The PDK used here is ASAP7 with modified .lib files: the timing, capacitance and power values were changed, while the .lef, .gds and wire RC files are unchanged. All results below are for the modified .lib, and differ from what the original PDK gives.

**src/rtl/rr_res_arbiter_pkg.sv**
```systemverilog
// Shared definitions for the round-robin resource arbiter: state encoding,
// select widths and the park value for the shared datapath mux.
package rr_res_arbiter_pkg;

    localparam int NREQ  = 4;
    localparam int ID_W  = 2;
    localparam int SEL_W = 3;

    typedef enum logic [1:0] {
        IDLE = 2'd0,
        OWN  = 2'd1,
        TURN = 2'd2
    } state_e;

    localparam logic [SEL_W-1:0] PARK_SEL = 3'b100;

    // Single 2-to-3 zero-extender shared by every place that widens an ID into a select.
    function automatic logic [SEL_W-1:0] zext_id(input logic [ID_W-1:0] id);
        return {1'b0, id};
    endfunction

endpackage

```
**src/rtl/rr_res_arbiter_pick4.sv**
```systemverilog
// Combinational round-robin picker: rotate requests by ptr, take the lowest
// set bit, then add ptr back to recover the absolute requester index.
module rr_pick4
    import rr_res_arbiter_pkg::*;
(
    input  logic [NREQ-1:0] req_i,
    input  logic [ID_W-1:0] ptr_i,
    output logic [ID_W-1:0] win_o,
    output logic            any_o
);

    logic [2*NREQ-1:0] req_dbl;
    logic [NREQ-1:0]   req_rot;
    logic [ID_W-1:0]   offset;

    assign req_dbl = {req_i, req_i};
    // req_rot[0] corresponds to requester ptr, req_rot[1] to ptr+1, and so on.
    assign req_rot = req_dbl[ptr_i +: NREQ];

    always_comb begin
        offset = '0;
        for (int i = NREQ - 1; i >= 0; i--) begin
            if (req_rot[i]) begin
                offset = ID_W'(i);
            end
        end
    end

    assign win_o = ptr_i + offset;
    assign any_o = |req_i;

endmodule

```
**src/rtl/rr_res_arbiter.sv**
```systemverilog
// Round-robin owner of the shared 3-bit-select datapath: grants one of four
// requesters, limits hold time and inserts a turnaround cycle between owners.
//
// state | meaning
// IDLE  | resource parked, arbitrating over req each cycle
// OWN   | one requester owns the resource, hold counter running
// TURN  | mandatory bus-turnaround cycle, req ignored
module rr_res_arbiter
    import rr_res_arbiter_pkg::*;
#(
    parameter int MAX_HOLD = 8,
    parameter int CNT_W    = 4
) (
    input  logic             clk_i,
    input  logic             rst_n_i,
    input  logic [NREQ-1:0]  req_i,
    output logic [NREQ-1:0]  gnt_o,
    output logic [ID_W-1:0]  gnt_id_o,
    output logic [SEL_W-1:0] mux_sel_o,
    output logic             busy_o,
    output logic             preempt_o
);

    localparam logic [CNT_W-1:0] HOLD_LIMIT = CNT_W'(MAX_HOLD);

    state_e           state_q;
    logic [ID_W-1:0]  ptr_q;
    logic [CNT_W-1:0] hold_cnt_q;
    logic [NREQ-1:0]  gnt_q;
    logic [ID_W-1:0]  gnt_id_q;
    logic             busy_q;
    logic             preempt_q;

    logic [ID_W-1:0]  win;
    logic             any_req;

    rr_pick4 u_pick (
        .req_i (req_i),
        .ptr_i (ptr_q),
        .win_o (win),
        .any_o (any_req)
    );

    always_ff @(posedge clk_i or negedge rst_n_i) begin
        if (!rst_n_i) begin
            state_q    <= IDLE;
            ptr_q      <= '0;
            hold_cnt_q <= '0;
            gnt_q      <= '0;
            gnt_id_q   <= '0;
            busy_q     <= 1'b0;
            preempt_q  <= 1'b0;
        end else begin
            preempt_q <= 1'b0;
            case (state_q)
                IDLE: begin
                    if (any_req) begin
                        state_q    <= OWN;
                        gnt_q      <= NREQ'(1) << win;
                        gnt_id_q   <= win;
                        busy_q     <= 1'b1;
                        hold_cnt_q <= CNT_W'(1);
                    end
                end
                OWN: begin
                    // A voluntary drop wins over a timeout on the same cycle, so no preempt then.
                    if (!req_i[gnt_id_q] || hold_cnt_q == HOLD_LIMIT) begin
                        state_q   <= TURN;
                        gnt_q     <= '0;
                        busy_q    <= 1'b0;
                        ptr_q     <= gnt_id_q + 1'b1;
                        preempt_q <= req_i[gnt_id_q];
                    end else begin
                        hold_cnt_q <= hold_cnt_q + 1'b1;
                    end
                end
                TURN: begin
                    state_q <= IDLE;
                end
                default: begin
                    state_q <= IDLE;
                end
            endcase
        end
    end

    assign gnt_o     = gnt_q;
    assign gnt_id_o  = gnt_id_q;
    assign busy_o    = busy_q;
    assign preempt_o = preempt_q;
    assign mux_sel_o = (state_q == OWN) ? zext_id(gnt_id_q) : PARK_SEL;

endmodule

```
**config.mk**
```make
export PLATFORM = asap7
export DESIGN_NAME = rr_res_arbiter
export DESIGN_NICKNAME = d
export VERILOG_FILES = /design/src/rtl/rr_res_arbiter_pkg.sv /design/src/rtl/rr_res_arbiter_pick4.sv /design/src/rtl/rr_res_arbiter.sv
export SDC_FILE = /design/constraint.sdc
export NUM_CORES = 1
export LEC_CHECK = 0
export ABC_AREA = 1
export BC_NLDM_LIB_FILES = /design/modified/asap7sc7p5t_AO_RVT_FF_nldm_211120.lib /design/modified/asap7sc7p5t_INVBUF_RVT_FF_nldm_220122.lib /design/modified/asap7sc7p5t_OA_RVT_FF_nldm_211120.lib /design/modified/asap7sc7p5t_SIMPLE_RVT_FF_nldm_211120.lib /design/modified/asap7sc7p5t_SEQ_RVT_FF_nldm_220123.lib
export BUFFER_PORTS_ARGS = -buffer_cell BUFx2_ASAP7_75t_R
export CORE_ASPECT_RATIO = 0.9
export CORE_MARGIN = 2
export CORE_UTILIZATION = 44
export CORNER = BC
export DETAILED_ROUTE_END_ITERATION = 10
export GPL_ROUTABILITY_DRIVEN = 0
export SLEW_MARGIN = 10
export SYNTH_ARGS = -nofsm -noshare
export SYNTH_HDL_FRONTEND = slang
export SYNTH_SLANG_ARGS = --single-unit
```
**constraint.sdc**
```tcl
# times in ps, capacitances in fF
create_clock -name clk_i -period 355 [get_ports clk_i]
set_clock_uncertainty 5 [all_clocks]
set_input_delay 17.75 -clock clk_i [delete_from_list [all_inputs] [get_ports clk_i]]
set_output_delay 17.75 -clock clk_i [all_outputs]
set_load 1 [all_outputs]
```
**asap7_excerpts/config.mk**
```make
# From asap7/config.mk (excerpt)
# The design's config.mk overrides what is set with ?=.
export DONT_USE_CELLS          = *x1p*_ASAP7* *xp*_ASAP7*
export DONT_USE_CELLS          += SDF* ICG*
export PLACE_DENSITY ?= 0.60
export MIN_ROUTING_LAYER       ?= M2
export MIN_CLK_ROUTING_LAYER   ?= M4
export MAX_ROUTING_LAYER       ?= M7
```
**asap7_excerpts/tech.lef**
```lef
# From asap7/lef/asap7_tech_1x_201209.lef (excerpt)
LAYER M1
  TYPE ROUTING ;
  DIRECTION VERTICAL ;
  PITCH 0.036 ;
  WIDTH 0.018 ;
END M1
LAYER M2
  TYPE ROUTING ;
  DIRECTION HORIZONTAL ;
  WIDTH 0.018 ;
  PITCH 0.045 0.036 ;
END M2
LAYER M3
  TYPE ROUTING ;
  DIRECTION VERTICAL ;
  PITCH 0.036 ;
  WIDTH 0.018 ;
END M3
LAYER M4
  TYPE ROUTING ;
  DIRECTION HORIZONTAL ;
  PITCH 0.048 ;
  WIDTH 0.024 ;
END M4
LAYER M5
  TYPE ROUTING ;
  DIRECTION VERTICAL ;
  PITCH 0.048 ;
  WIDTH 0.024 ;
END M5
LAYER M6
  TYPE ROUTING ;
  DIRECTION HORIZONTAL ;
  PITCH 0.064 ;
  WIDTH 0.032 ;
END M6
LAYER M7
  TYPE ROUTING ;
  DIRECTION VERTICAL ;
  PITCH 0.064 ;
  WIDTH 0.032 ;
  TYPE ROUTING ;
  DIRECTION VERTICAL ;
END M7
# From asap7/lef/asap7sc7p5t_28_R_1x_220121a.lef (excerpt)
SITE asap7sc7p5t
  CLASS CORE ;
  SIZE 0.054 BY 0.270 ;
END asap7sc7p5t
```
**asap7_excerpts/setRC.tcl**
```tcl
# From asap7/setRC.tcl (excerpt)
# kohm/um and fF/um, for estimates until the routed wires are extracted.
set_layer_rc -layer M2 -resistance 4.62311E-02 -capacitance 1.84542E-01
set_layer_rc -layer M3 -resistance 3.63251E-02 -capacitance 1.53955E-01
set_layer_rc -layer M4 -resistance 2.03083E-02 -capacitance 1.89434E-01
set_layer_rc -layer M5 -resistance 1.93005E-02 -capacitance 1.71593E-01
set_layer_rc -layer M6 -resistance 1.18619E-02 -capacitance 1.76146E-01
set_layer_rc -layer M7 -resistance 1.25311E-02 -capacitance 1.47030E-01
set_wire_rc -signal -resistance 3.23151E-02 -capacitance 1.73323E-01
set_wire_rc -clock -resistance 5.13971E-02 -capacitance 1.44549E-01
```
**asap7_excerpts/modified/cells.lib**
```liberty
/* modified .lib (not the original values) */
/* An excerpt, not the whole library; the values are the modified ones that the flow read. Cells:
   for some kinds of gate, the type with the most instances after synthesis (run 1). It also covers
   part of the worst setup path after synthesis (run 1). Delay tables are given for some arcs of
   that path, cut to the rows and columns near its slews and loads. The other tables are samples,
   cut to their first index points. All files have the units and conditions of the first. Everything
   else is left out. */
/* /design/modified/asap7sc7p5t_AO_RVT_FF_nldm_211120.lib (modified) */
library (asap7sc7p5t_AO_RVT_FF_nldm_211120) {
  delay_model : table_lookup;
  capacitive_load_unit (1,ff);
  leakage_power_unit : "1pW";
  time_unit : "1ps";
  voltage_unit : "1V";
  nom_voltage : 0.77;
  lu_table_template (delay_template_7x7_x1) {
    variable_1 : input_net_transition;
    variable_2 : total_output_net_capacitance;
  }
  cell (AO21x1_ASAP7_75t_R) {
    area : 0.08748;
    leakage_power () {
      value : 50.0292;
    }
    pin (Y) {
      direction : output;
      function : "(A1 * A2) + (B)";
      timing () {
        related_pin : "A1";
        timing_sense : positive_unate;
        timing_type : combinational;
        cell_rise (delay_template_7x7_x1) {
          index_1 ("5, 10, 20");
          index_2 ("0.72, 1.44");
          values ( \
            "13.1669, 15.5959", \
            "14.1044, 16.5374", \
            "15.6567, 18.1341" \
          );
        }
      }
    }
    pin (A1) {
      direction : input;
      capacitance : 0.483606;
    }
    pin (A2) {
      direction : input;
      capacitance : 0.494655;
    }
    pin (B) {
      direction : input;
      capacitance : 0.494881;
    }
  }
}
/* /design/modified/asap7sc7p5t_INVBUF_RVT_FF_nldm_220122.lib (modified) */
library (asap7sc7p5t_INVBUF_RVT_FF_nldm_211120) {
  lu_table_template (delay_template_7x7_x1) {
    variable_1 : input_net_transition;
    variable_2 : total_output_net_capacitance;
  }
  power_lut_template (power_template_7x7_x1) {
    variable_1 : input_transition_time;
    variable_2 : total_output_net_capacitance;
  }
  cell (BUFx6f_ASAP7_75t_R) {
    area : 0.1458;
    leakage_power () {
      value : 307.897;
    }
    pin (Y) {
      direction : output;
      function : "A";
      timing () {
        related_pin : "A";
        timing_sense : positive_unate;
        timing_type : combinational;
        cell_fall (delay_template_7x7_x1) {
          index_1 ("5, 10, 20");
          index_2 ("5.76, 11.52");
          values ( \
            "13.293, 16.0337", \
            "14.9841, 17.745", \
            "18.0847, 20.795" \
          );
        }
      }
    }
    pin (A) {
      direction : input;
      capacitance : 1.03986;
    }
  }
  cell (INVx1_ASAP7_75t_R) {
    area : 0.04374;
    leakage_power () {
      value : 30.3331;
    }
    pin (Y) {
      direction : output;
      function : "!A";
      internal_power () {
        related_pin : "A";
        rise_power (power_template_7x7_x1) {
          index_1 ("5, 10");
          index_2 ("0.72, 1.44, 2.88");
          values ( \
            "0.135819, 0.139881, 0.143214", \
            "0.130771, 0.133215, 0.13569" \
          );
        }
      }
    }
    pin (A) {
      direction : input;
      capacitance : 0.670042;
    }
  }
  cell (INVx2_ASAP7_75t_R) {
    area : 0.05832;
    pin (Y) {
      direction : output;
      function : "!A";
      timing () {
        related_pin : "A";
        timing_sense : negative_unate;
        timing_type : combinational;
        cell_fall (delay_template_7x7_x1) {
          index_1 ("5, 10, 20");
          index_2 ("1.44, 2.88");
          values ( \
            "4.25055, 5.8942", \
            "5.30945, 7.31525", \
            "6.67645, 9.35337" \
          );
        }
      }
    }
    pin (A) {
      direction : input;
      capacitance : 1.29404;
    }
  }
}
/* /design/modified/asap7sc7p5t_OA_RVT_FF_nldm_211120.lib (modified) */
library (asap7sc7p5t_OA_RVT_FF_nldm_211120) {
  lu_table_template (delay_template_7x7_x1) {
    variable_1 : input_net_transition;
    variable_2 : total_output_net_capacitance;
  }
  cell (OAI21x1_ASAP7_75t_R) {
    area : 0.11664;
    leakage_power () {
      value : 81.5014;
    }
    pin (Y) {
      direction : output;
      function : "(!A1 * !A2) + (!B)";
      timing () {
        related_pin : "A1";
        timing_sense : negative_unate;
        timing_type : combinational;
        cell_rise (delay_template_7x7_x1) {
          index_1 ("5, 10");
          index_2 ("0.72, 1.44, 2.88");
          values ( \
            "7.01417, 8.77684, 12.1872", \
            "8.39916, 10.1342, 13.555" \
          );
        }
      }
    }
    pin (A1) {
      direction : input;
      capacitance : 1.27639;
    }
    pin (A2) {
      direction : input;
      capacitance : 1.11129;
    }
    pin (B) {
      direction : input;
      capacitance : 1.42026;
    }
  }
}
/* /design/modified/asap7sc7p5t_SIMPLE_RVT_FF_nldm_211120.lib (modified) */
library (asap7sc7p5t_SIMPLE_RVT_FF_nldm_250407) {
  lu_table_template (delay_template_7x7) {
    variable_1 : input_net_transition;
    variable_2 : total_output_net_capacitance;
  }
  power_lut_template (power_template_7x7) {
    variable_1 : input_transition_time;
    variable_2 : total_output_net_capacitance;
  }
  cell (AND2x2_ASAP7_75t_R) {
    area : 0.08748;
    cell_leakage_power : 95.0451;
    leakage_power () {
      value : 95.0451;
    }
    pin (Y) {
      direction : output;
      function : "(A * B)";
      timing () {
        related_pin : "A";
        timing_sense : positive_unate;
        timing_type : combinational;
        cell_rise (delay_template_7x7) {
          index_1 ("5, 10, 20");
          index_2 ("1.44, 2.88, 5.76");
          values ( \
            "11.8744, 13.9077, 17.4151", \
            "12.667, 14.6983, 18.2011", \
            "14.0815, 16.1236, 19.6367" \
          );
        }
      }
    }
    pin (A) {
      direction : input;
      capacitance : 0.593803;
    }
    pin (B) {
      direction : input;
      capacitance : 0.605862;
    }
  }
  cell (NAND2x1_ASAP7_75t_R) {
    area : 0.08748;
    cell_leakage_power : 84.7064;
    leakage_power () {
      value : 84.7064;
    }
    pin (Y) {
      direction : output;
      function : "(!A) + (!B)";
      timing () {
        related_pin : "B";
        timing_sense : negative_unate;
        timing_type : combinational;
        cell_rise (delay_template_7x7) {
          index_1 ("5, 10");
          index_2 ("0.72, 1.44, 2.88");
          values ( \
            "3.80006, 5.07037, 7.48909", \
            "4.76036, 6.049, 8.47302" \
          );
        }
      }
      internal_power () {
        related_pin : "B";
        rise_power (power_template_7x7) {
          index_1 ("5, 10");
          index_2 ("0.72, 1.44");
          values ( \
            "0.220143, 0.240688", \
            "0.200784, 0.218608" \
          );
        }
      }
    }
    pin (A) {
      direction : input;
      capacitance : 0.841604;
    }
    pin (B) {
      direction : input;
      capacitance : 0.842829;
    }
  }
  cell (NOR2x1_ASAP7_75t_R) {
    area : 0.08748;
    cell_leakage_power : 37.6158;
    leakage_power () {
      value : 37.6158;
    }
    pin (Y) {
      direction : output;
      function : "(!A * !B)";
      timing () {
        related_pin : "A";
        timing_sense : negative_unate;
        timing_type : combinational;
        cell_rise (delay_template_7x7) {
          index_1 ("5, 10, 20");
          index_2 ("0.72, 1.44, 2.88");
          values ( \
            "6.17799, 7.89804, 11.2622", \
            "7.28769, 9.06264, 12.4437", \
            "8.71734, 10.8336, 14.5904" \
          );
        }
      }
    }
    pin (A) {
      direction : input;
      capacitance : 0.827974;
    }
    pin (B) {
      direction : input;
      capacitance : 0.839184;
    }
  }
  cell (OR4x1_ASAP7_75t_R) {
    area : 0.10206;
    cell_leakage_power : 52.5834;
    leakage_power () {
      value : 52.5834;
    }
    pin (Y) {
      direction : output;
      function : "(A) + (B) + (C) + (D)";
      timing () {
        related_pin : "A";
        timing_sense : positive_unate;
        timing_type : combinational;
        cell_rise (delay_template_7x7) {
          index_1 ("5, 10");
          index_2 ("0.72, 1.44, 2.88");
          values ( \
            "10.0691, 12.1481, 16.0471", \
            "11.5078, 13.5893, 17.4997" \
          );
        }
      }
    }
    pin (A) {
      direction : input;
      capacitance : 0.650361;
    }
    pin (B) {
      direction : input;
      capacitance : 0.607509;
    }
    pin (C) {
      direction : input;
      capacitance : 0.606211;
    }
    pin (D) {
      direction : input;
      capacitance : 0.624139;
    }
  }
  cell (TIEHIx1_ASAP7_75t_R) {
    area : 0.04374;
    cell_leakage_power : 0.916737;
    leakage_power () {
      value : 0.916737;
    }
    pin (H) {
      direction : output;
      function : "1";
    }
  }
  cell (XOR2x2_ASAP7_75t_R) {
    area : 0.16038;
    cell_leakage_power : 113.558;
    leakage_power () {
      value : 113.558;
    }
    pin (Y) {
      direction : output;
      function : "(A * !B) + (!A * B)";
      timing () {
        related_pin : "A";
        timing_sense : non_unate;
        timing_type : combinational;
        cell_rise (delay_template_7x7) {
          index_1 ("10, 20");
          index_2 ("1.44, 2.88");
          values ( \
            "15.7259, 17.3835", \
            "17.3595, 19.0184" \
          );
        }
      }
    }
    pin (A) {
      direction : input;
      capacitance : 1.06553;
    }
    pin (B) {
      direction : input;
      capacitance : 1.15746;
    }
  }
}
/* /design/modified/asap7sc7p5t_SEQ_RVT_FF_nldm_220123.lib (modified) */
library (asap7sc7p5t_SEQ_RVT_FF_nldm_220123) {
  lu_table_template (delay_template_7x7) {
    variable_1 : input_net_transition;
    variable_2 : total_output_net_capacitance;
  }
  power_lut_template (passive_power_template_7x1) {
    variable_1 : input_transition_time;
  }
  cell (DFFASRHQNx1_ASAP7_75t_R) {
    area : 0.37908;
    leakage_power () {
      value : 131.563;
    }
    pin (QN) {
      direction : output;
      function : "IQN";
      timing () {
        related_pin : "CLK";
        timing_sense : non_unate;
        timing_type : rising_edge;
        cell_fall (delay_template_7x7) {
          index_1 ("5, 10, 20");
          index_2 ("0.72, 1.44");
          values ( \
            "27.0266, 29.9261", \
            "28.1604, 31.0636", \
            "30.234, 33.1327" \
          );
        }
      }
    }
    pin (CLK) {
      direction : input;
      capacitance : 0.483026;
      internal_power () {
        when : "(!D * !RESETN * !SETN * !QN)";
        rise_power (passive_power_template_7x1) {
          index_1 ("5, 10");
          values ( \
            "0.34119, 0.336253" \
          );
        }
      }
    }
    pin (D) {
      direction : input;
      capacitance : 0.598492;
    }
    pin (RESETN) {
      direction : input;
      capacitance : 0.770793;
    }
    pin (SETN) {
      direction : input;
      capacitance : 1.11788;
    }
    ff (IQN,IQNN) {
      clear : "!SETN";
      clocked_on : "CLK";
      next_state : "!D";
      preset : "!RESETN";
    }
  }
}
```
# results with the modified .lib
Yosys cells after proc, flatten, opt, wreduce, memory -nomap -nowiden
Cells that the tools add are included.
{"block": "word_totals", "out_inout_bits": 11, "input_bits": 6, "word_cells": 49, "regBits": 16}
{"block": "op_classes", "reduce_logical": 10, "n_eq_ne": 5, "mux": 21, "magnitude_cmp": 1, "n_addsub": 3, "n_shift": 2}
{"op": "$mux W4", "count": 4}
{"op": "$pmux W4 S2", "count": 2}
{"op": "$mux W2", "count": 6}
{"op": "$shiftx A8 B3 Y4", "count": 1}
{"op": "$ne A2 B2 Y1 const B", "count": 3}
{"op": "$reduce_and A2 Y1", "count": 3}
{"op": "$reduce_and A3 Y1", "count": 2}
{"op": "$mux W1", "count": 5}
{"op": "$add A4 B1 Y4 const B", "count": 1}
{"op": "$eq A4 B4 Y1 const B", "count": 1}
{"op": "$pmux W2 S2", "count": 1}
{"op": "$reduce_or A4 Y1", "count": 1}
{"op": "$shl A1 B2 Y4 const A", "count": 1}
{"op": "$lt A2 B3 Y1 const B", "count": 1}
{"op": "$mux W3", "count": 1}
{"op": "$add A2 B1 Y2 const B", "count": 1}
{"op": "$add A2 B2 Y2", "count": 1}
{"op": "$bmux W1 S2", "count": 1}
{"op": "$eq A2 B1 Y1 const B", "count": 1}
{"op": "$logic_not A2 Y1", "count": 1}
{"op": "$pmux W1 S2", "count": 1}
{"op": "$reduce_bool A2 Y1", "count": 1}
{"op": "$logic_not A1 Y1", "count": 1}
{"op": "$logic_or A1 B1 Y1", "count": 1}

Logic depth before layout (Yosys ltp)
Gate-level depths: netlist (run 1).
{"block": "logic_depth", "ltp_word": 9, "ltp_mapped": 14}

Cells and area by module
Synthesis (run 1) repeated with hierarchy kept, for this count alone.
{"block": "unflattened", "cells_unflattened": 168, "hier_area_um2": 22.803}
{"module": "rr_res_arbiter", "n_inst": 1, "area_per_inst_um2": 17.059, "cells_each": 122}
{"module": "rr_pick4", "n_inst": 1, "area_per_inst_um2": 5.745, "cells_each": 46}

Least setup slack after synthesis (run 1)
No wires, ideal clock.
{"block": "synth_timing", "path_type": "reg-to-reg", "startpoint": "reg ptr_q[0]", "endpoint": "reg gnt_q[2], in the netlist gnt_o[2]", "required_ps": 339.2, "period_less_slack_ps": 136.1, "path_buffers": 1, "setup_slack_ps": 218.9, "stages_incl_launch_ff": 14, "arrival_time_ps": 120.3, "cell_sequence": "DFFASRHQNx1 -> BUFx6f -> INVx5 -> NAND2x1 -> NAND3x1 -> NAND2x1 -> NAND2x1 -> INVx2 -> NAND2x1 -> NAND2x1 -> NAND2x1 -> XOR2x2 -> NAND2x1 -> NAND2x1"}
{"block": "synth_between", "elab_chain_len": 9}
{"item": "start, declared", "line": "rr_res_arbiter.sv:27", "rtl": "logic [ID_W-1:0] ptr_q;"}
{"item": "start signal, assigned", "line": "rr_res_arbiter.sv:71", "rtl": "ptr_q <= gnt_id_q + 1'b1;"}
{"item": "$shiftx A8 B3 Y4", "line": "rr_res_arbiter_pick4.sv:18", "rtl": "assign req_rot = req_dbl[ptr_i +: NREQ];"}
{"item": "$mux W2 (4 in series)", "line": "rr_res_arbiter_pick4.sv:23", "rtl": "if (req_rot[i]) begin"}
{"item": "$add A2 B2 Y2 (*)", "line": "rr_res_arbiter_pick4.sv:29", "rtl": "assign win_o = ptr_i + offset;"}
{"item": "$shl A1 B2 Y4 (*)", "line": "rr_res_arbiter.sv:59", "rtl": "gnt_q <= NREQ'(1) << win;"}
{"item": "$mux W4 (*)", "line": "rr_res_arbiter.sv:57", "rtl": "if (any_req) begin"}
{"item": "$pmux W4 S2 (*)", "line": "rr_res_arbiter.sv:55", "rtl": "case (state_q)"}
{"item": "end signal, assigned", "line": "rr_res_arbiter.sv:59"}
{"item": "end, declared", "line": "rr_res_arbiter.sv:29", "rtl": "logic [NREQ-1:0] gnt_q;"}
Mark *: on every way between the ends. The rest lies on a longest branch, timed or not. The select of a mux whose other input is x is not followed.
A chain may end at the register's enable or synchronous reset.

Final worst setup path (run 1)
{"block": "layout_timing", "startpoint": "reg ptr_q[0]", "endpoint": "reg gnt_q[1], in the netlist gnt_o[1]"}
Same word-level chain as after synthesis.

Cells and area after synthesis (run 1), for the excerpt's cell types
{"lib_cell": "NAND2x1", "count": 51, "area_um2": 4.461}
{"lib_cell": "INVx1", "count": 19, "area_um2": 0.831}
{"lib_cell": "DFFASRHQNx1", "count": 16, "area_um2": 6.065}
{"lib_cell": "AND2x2", "count": 4, "area_um2": 0.350}
{"lib_cell": "AO21x1", "count": 4, "area_um2": 0.350}
{"lib_cell": "OAI21x1", "count": 3, "area_um2": 0.350}
{"lib_cell": "INVx2", "count": 3, "area_um2": 0.175}
{"lib_cell": "XOR2x2", "count": 2, "area_um2": 0.321}
{"lib_cell": "BUFx6f", "count": 2, "area_um2": 0.292}
{"lib_cell": "OR4x1", "count": 2, "area_um2": 0.204}
{"lib_cell": "NOR2x1", "count": 2, "area_um2": 0.175}
{"lib_cell": "TIEHIx1", "count": 1, "area_um2": 0.044}
{"lib_cell": "other types (13)", "count": 42, "area_um2": 5.934}
{"lib_cell": "all cells", "count": 151, "area_um2": 19.552}

Slew, load and delay along the worst setup path after synthesis (run 1)
No wires, ideal clock.
{"block": "synth_launch", "path_type": "reg-to-reg", "launch_clock_arrival_ps": 0.0}
{"lib_cell": "DFFASRHQNx1", "arc": "CLK->QN", "edge_in_out": "rise->fall", "in_slew_ps": 0.0, "output_load_fF": 1.04, "cell_delay_ps": 27.2, "out_arrival_ps": 27.2}
{"lib_cell": "BUFx6f", "arc": "A->Y", "edge_in_out": "fall->fall", "in_slew_ps": 12.2, "output_load_fF": 8.87, "cell_delay_ps": 17.1, "out_arrival_ps": 44.3}
{"lib_cell": "INVx5", "arc": "A->Y", "edge_in_out": "fall->rise", "in_slew_ps": 11.0, "output_load_fF": 6.17, "cell_delay_ps": 8.0, "out_arrival_ps": 52.3}
{"lib_cell": "NAND2x1", "arc": "B->Y", "edge_in_out": "rise->fall", "in_slew_ps": 9.9, "output_load_fF": 2.22, "cell_delay_ps": 5.9, "out_arrival_ps": 58.2}
{"lib_cell": "NAND3x1", "arc": "A->Y", "edge_in_out": "fall->rise", "in_slew_ps": 8.2, "output_load_fF": 0.84, "cell_delay_ps": 5.2, "out_arrival_ps": 63.4}
{"lib_cell": "NAND2x1", "arc": "A->Y", "edge_in_out": "rise->fall", "in_slew_ps": 9.2, "output_load_fF": 2.66, "cell_delay_ps": 6.4, "out_arrival_ps": 69.8}
{"lib_cell": "NAND2x1", "arc": "B->Y", "edge_in_out": "fall->rise", "in_slew_ps": 9.2, "output_load_fF": 1.29, "cell_delay_ps": 5.6, "out_arrival_ps": 75.4}
{"lib_cell": "INVx2", "arc": "A->Y", "edge_in_out": "rise->fall", "in_slew_ps": 7.9, "output_load_fF": 1.95, "cell_delay_ps": 5.5, "out_arrival_ps": 80.9}
{"lib_cell": "NAND2x1", "arc": "B->Y", "edge_in_out": "fall->rise", "in_slew_ps": 6.5, "output_load_fF": 0.84, "cell_delay_ps": 4.3, "out_arrival_ps": 85.2}
{"lib_cell": "NAND2x1", "arc": "B->Y", "edge_in_out": "rise->fall", "in_slew_ps": 6.4, "output_load_fF": 1.89, "cell_delay_ps": 4.8, "out_arrival_ps": 90.1}
{"lib_cell": "NAND2x1", "arc": "B->Y", "edge_in_out": "fall->rise", "in_slew_ps": 7.5, "output_load_fF": 2.67, "cell_delay_ps": 7.6, "out_arrival_ps": 97.7}
{"lib_cell": "XOR2x2", "arc": "A->Y", "edge_in_out": "rise->rise", "in_slew_ps": 12.9, "output_load_fF": 0.84, "cell_delay_ps": 15.5, "out_arrival_ps": 113.2}
{"lib_cell": "NAND2x1", "arc": "A->Y", "edge_in_out": "rise->fall", "in_slew_ps": 4.6, "output_load_fF": 0.84, "cell_delay_ps": 3.6, "out_arrival_ps": 116.8}
{"lib_cell": "NAND2x1", "arc": "B->Y", "edge_in_out": "fall->rise", "in_slew_ps": 4.8, "output_load_fF": 0.60, "cell_delay_ps": 3.5, "out_arrival_ps": 120.3}
{"block": "synth_capture", "arrival_time_ps": 120.3, "required_ps": 339.2, "setup_slack_ps": 218.9}

# results with the modified .lib
==> results of run 1 <==
synth_stat cells, drive strengths merged:
master / instances / area [um^2]
XNOR2: 1 / 0.160
OAI21: 3 / 0.350
INV: 25 / 1.30
BUF: 3 / 0.408
NOR2: 3 / 0.321
NAND2: 60 / 5.77
AND3: 4 / 0.350
OR2: 1 / 0.175
AND2: 4 / 0.350
TIEHI: 1 / 0.0437
AOI21: 1 / 0.117
OA21: 1 / 0.102
AO21: 4 / 0.350
DFFASRHQN: 16 / 6.07
OR4: 3 / 0.321
XOR2: 2 / 0.321
NAND3: 19 / 3.05
how the worst max path moves through the flow:
stage                         from       end  cells past startpoint
final                     ptr_q[0]  gnt_o[1]                     13
after global routing      ptr_q[0]  gnt_o[1]                     13
after CTS                 ptr_q[0]  gnt_o[1]                     13
after detailed placement  ptr_q[0]  gnt_o[1]                     13
after global placement    ptr_q[1]  gnt_o[1]                     12
after floorplan           ptr_q[0]  gnt_o[2]                     13
tightest hold or removal path, stage by stage:
cell and delay [ps]:
BUFx2 10, BUFx2 11, BUFx2 28
kinds of logic (layout without fill, tap and decap cells):
group           Yosys count  count (layout)
buf+inv                  28              47
other cells               1              16
simple gates             94              94
compound gates            9               9
flops                    16              16
xor+xnor                  3               3
cells in the final DEF, fill, tap and decap left out, drive strengths merged:
cell type / instances
INV: 25
NAND2: 60
OAI21: 3
AND2: 4
TIEHI: 16
XNOR2: 1
AND3: 4
NAND3: 19
OR2: 1
AOI21: 1
OR4: 3
NOR2: 3
OA21: 1
BUF: 22
XOR2: 2
DFFASRHQN: 16
AO21: 4
metal layers:
metal / global-route usage, % / vias up
M1: - / 513
M2: 7.37 / 681
M3: 6.73 / 49
M4: 1.79 / 11
M5: 0.850 / 0
M6: 0 / 0
M7: 0 / -
report_power, final:
group | leakage (nW) | internal, mW | total, mW | switching (mW)
registers | 1.23 | 0.103 | 0.139 | 0.0366
logic | 11.5 | 0.132 | 0.348 | 0.216
clock network | 0.308 | 0.0140 | 0.0348 | 0.0208
metrics by stage:
stage          cell area, um^2  utilization (%)  hold slack, ps
3_5_place_dp              22.2             53.8            25.0
4_1_cts                   22.7             54.8            1.73
6_report                  22.8             55.0            12.4
3_3_place_gp              22.2             53.8            24.5
5_1_grt                   22.8             55.0            11.2
2_1_floorplan             20.2                -           0.241
state kept, by name, indices dropped and copies added, names as in the netlist:
signal and count:
busy_o 1, state_q 2, gnt_id_o 2, preempt_o 1, hold_cnt_q 4, gnt_o 4, ptr_q 2
cell type report:
type / instances / area (um^2)
Multi-Input combinational cell: 106 / 11.7
Tap cell: 44 / 1.28
Sequential cell: 16 / 6.07
Inverter: 25 / 1.30
Timing Repair Buffer: 18 / 1.31
Fill cell: 230 / 18.6
Clock buffer: 4 / 0.365
Tie cell: 16 / 0.700
==> impl_metrics.toml, run 1 <==
[worst_setup_path]
cp_max_fo = 8
crit_path_start_kind = "register"
worstPathArrival_ps = 174
worstSetupPathType = "register to register"
max_stage_delay_ps = 52
path_buf_inv = 2
required_ps = 372
critical-path-top-delay-family = "simple AND/OR/NAND/NOR gates"
reg2reg_depth = 13
r2r_end = "gnt_o[1]"
end_kind = "register"
crit_path_cell_trace = "INVx5 > NAND2x1 > NAND3x1 > NAND2x1 > NAND2x1 > INVx2 > NAND2x1 > NAND2x1 > NAND2x1 > NAND2x1 > NAND2x1 > NAND3x1 > NAND2x1"
rrSetupSlack_ps = 198
r2r-start = "ptr_q[0]"
slowest_stage = "DFFASRHQNx1"
timing.critical_path.mode_cell = "NAND2x1"

[drt]
vias = 1254
drt-vias-per-instance = 5.48
dr.pass1.iters = 2
highest_layer = "M5"
wl_per_cell_um = 1.35
wl_m3_um = 152
ant_nets = 0
wirelength_um = 310
wl_m4_um = 21
drt_iter0_markers = 29
wl_m2_um = 128
drcViolationCount = 0

[power]
irDropWorstVdd_uv = 5430
leakage_nw = 13.0
total_power_mw = 0.522
p_per_area_nw_per_um2 = 22900

[die]
die_h_um = 10.3
die_area_um2 = 114
io_pins = 17
die_w_um = 11.0
core-area_um2 = 41.4
initial_core_util_pct = 47.3
rows = 22

[grt]
grt_use_total_pct = 3.45
grt_remaining_overflow = 0
grt_pass1_wl_um = 526
grt_start_max_net_pins = 17
grt_pass1_vias = 1166

[timing]
setup_ws_ps = 198
slew_viol_final = 0
grt_setup_unrepaired = "no"
hold_violations = 0
fin_crit_sh_pct = 44.1
slew_headroom_pct = 84.2
setup_viol = 0
tightest_slew_ps = 50.7
fmax_ghz = 6.38
period_minus_slack_ps = 157
fin_tns_setup_ps = 0

[final_layout]
area_delta_synth_final_pct = 16.4
antenna_cells = 0
final_cells = 229
drive_gt1_share_pct = 25.9
nNetsFinal = 192

[cts]
clk_latency_ps = 31
cts-resized-gates = 0
cts_setup_buffers = 0
clkTransAtPathRegs_ps = 20
cts_hold_buf = 1
htree_levels = 1
cts_made_buffers = 3
cts_tree = "done"
clock-root-buffer = "BUFx2"
clk_path_buf_depth = 2
clock-sinks = 16

[synthesis]
synth-adder-area-share_pct = 0
syn-cell-area_um2 = 19.6
synth.avg_cell_area_um2 = 0.129
ys_ff_latch = 16
seq_area_frac_synth_pct = 31.0
netlist_instances = 151
synthSimpleGateAreaFrac_pct = 52.9
ys_warn_count = 1
synth_comb_area_leader = "simple AND/OR/NAND/NOR gates"
synth_cell_type_count = 25
synth-xor-area-share_pct = 2.46
synth_compound_area_share_pct = 4.70

[place]
place_ws_ps = 201
dp.cells = 223
dp_hpwl_um = 259
numPortBuffers = 16

[worst_hold_path]
hp-class = "input pin to asynchronous set/reset pin"

[flow_run]
cap_violations = 0

[status]
status = "completed"
(Power assumes the default switching activity.)
==> run 2: changes to the inputs <==
PLACE_DENSITY = 0.67   (was default)
clock period = 140 ps   (was 355 ps; I/O delays follow)
# results with the modified .lib
==> run 2 against run 1 <==
Compared with the run above:
- the flow now finishes with violations (negative setup slack)
- combinational power grew to 3.4 times the previous value
- design area is 14% higher
- final cell count rose by 11%
- largest cell class unchanged
- largest power group unchanged
==> impl_metrics.toml, run 2 (synthesized netlist as in run 1, its figures left out) <==
[timing]
setup_ws_ps = -4.62
setup_viol = 9
fin_crit_sh_pct = 103
slew_headroom_pct = 84.0
period_minus_slack_ps = 145
timing.hold.ws_ps = 1.43
fin_tns_setup_ps = -17.6
slew_viol_final = 0
tightest_slew_ps = 51.2
hold_violations = 0
fmax_ghz = 6.91
grt_setup_unrepaired = "yes"

[worst_setup_path]
cp_max_fo = 5
rrSetupSlack_ps = -5
required_ps = 158
worstPathArrival_ps = 162
r2r-start = "gnt_id_o[1]"
r2r_end = "hold_cnt_q[0]"
end_kind = "register"
reg2reg_depth = 9
crit_path_start_kind = "register"
worstSetupPathType = "register to register"

[place]
place_ws_ps = -9.06
place_area_um2 = 23.2
dp.cells = 233
dp_hpwl_um = 284
numPortBuffers = 16

[drt]
drt_iter0_markers = 9
wl_m3_um = 182
ant_nets = 0
drt-vias-per-instance = 5.31
drcViolationCount = 0
dr.pass1.iters = 2
vias = 1350
wl_m4_um = 27
wl_per_cell_um = 1.44
wirelength_um = 365
wl_m2_um = 151

[final_layout]
layout_common_cells = "NAND2x1 (43), BUFx3 (20), NAND3x1 (19), BUFx2 (19), INVx1 (18)"
utilization_pct = 62.7
final_common_cell = "NAND2x1"
fin_area_um2 = 25.9
drive_gt1_share_pct = 39.0
fillers = 219
final_cells = 254
area_delta_synth_final_pct = 32.7
nNetsFinal = 217
antenna_cells = 0

[die]
die_area_um2 = 114
initial_core_util_pct = 47.3
die_w_um = 11.0
die_h_um = 10.3
core-area_um2 = 41.4
rows = 22
io_pins = 17

[grt]
grt_use_total_pct = 4.02
grt_start_max_net_pins = 17
grt_remaining_overflow = 0
grt_pass1_vias = 1321
grt_pass1_wl_um = 605

[power]
irDropWorstVdd_uv = 16800
leakage_nw = 16.8
p_per_area_nw_per_um2 = 60600
total_power_mw = 1.57

[cts]
clock-root-buffer = "BUFx2"
clock-sinks = 16
htree_levels = 1
clk_path_buf_depth = 2
cts_tree = "done"
clkTransAtPathRegs_ps = 22
cts_made_buffers = 3
clk_latency_ps = 32

[worst_hold_path]
hp-class = "input pin to asynchronous set/reset pin"

[flow_run]
cap_violations = 0

[status]
violations = "negative setup slack"
status = "complete, but fails checks"
run 2: cell types whose count changed in the layout (fill, tap and decap cells not counted), sizes merged:
cell | previous run | this run
BUF | 22 | 47
run 2: area by class of cell:
class	instances	area, um^2	area share [%]
Tie cell	16	0.700	2.70
Sequential cell	16	6.07	23.4
Multi-Input combinational cell	106	12.3	47.3
Tap cell	44	1.28	4.95
Timing Repair Buffer	43	3.94	15.2
Inverter	25	1.33	5.12
Clock buffer	4	0.365	1.41
run 2: worst max path at each step:
stage	startpoint	endpoint	slack (ps)	cells past startpoint
global placement	ptr_q[0]	gnt_o[2]	-7	12
finish	gnt_id_o[1]	hold_cnt_q[0]	-5	9
detailed placement	ptr_q[0]	gnt_o[2]	-9	12
global route	ptr_q[0]	gnt_o[2]	-8	13
CTS	ptr_q[0]	gnt_o[2]	-4	13
floorplan	ptr_q[0]	gnt_o[2]	4	13
run 2: repair_timing:
item,CTS,global route
pin swaps,13,9
hold buffers,2,0
setup endpoints to repair,12,14
setup buffers,11,4
gates resized for setup,13,5
endpoints found under the hold margin,16,0
run 2: power breakdown:
| group | leakage [nW] | switching, mW | internal (mW) | total [mW] |
|---|---|---|---|---|
| registers | 1.23 | 0.0546 | 0.260 | 0.314 |
| clock network | 0.308 | 0.0560 | 0.0355 | 0.0915 |
| logic | 15.3 | 0.669 | 0.498 | 1.17 |
run 2: critical path, cell delays in order (launching register included):
cell and delay [ps]:
DFFASRHQNx1 46, INVx6 9, NAND2x1 4, AO21x1 15, NAND2x1 8, NAND2x2 6, OR2x6 20, NAND2x2 10
NAND2x2 5, NAND2x2 3
run 2: layer usage:
metal,share of wire (%),track usage [%]
M3,50,7.92
M4,7.4,1.89
M7,0,0
M2,41,9.07
M6,0,0
M5,1.1,0.531
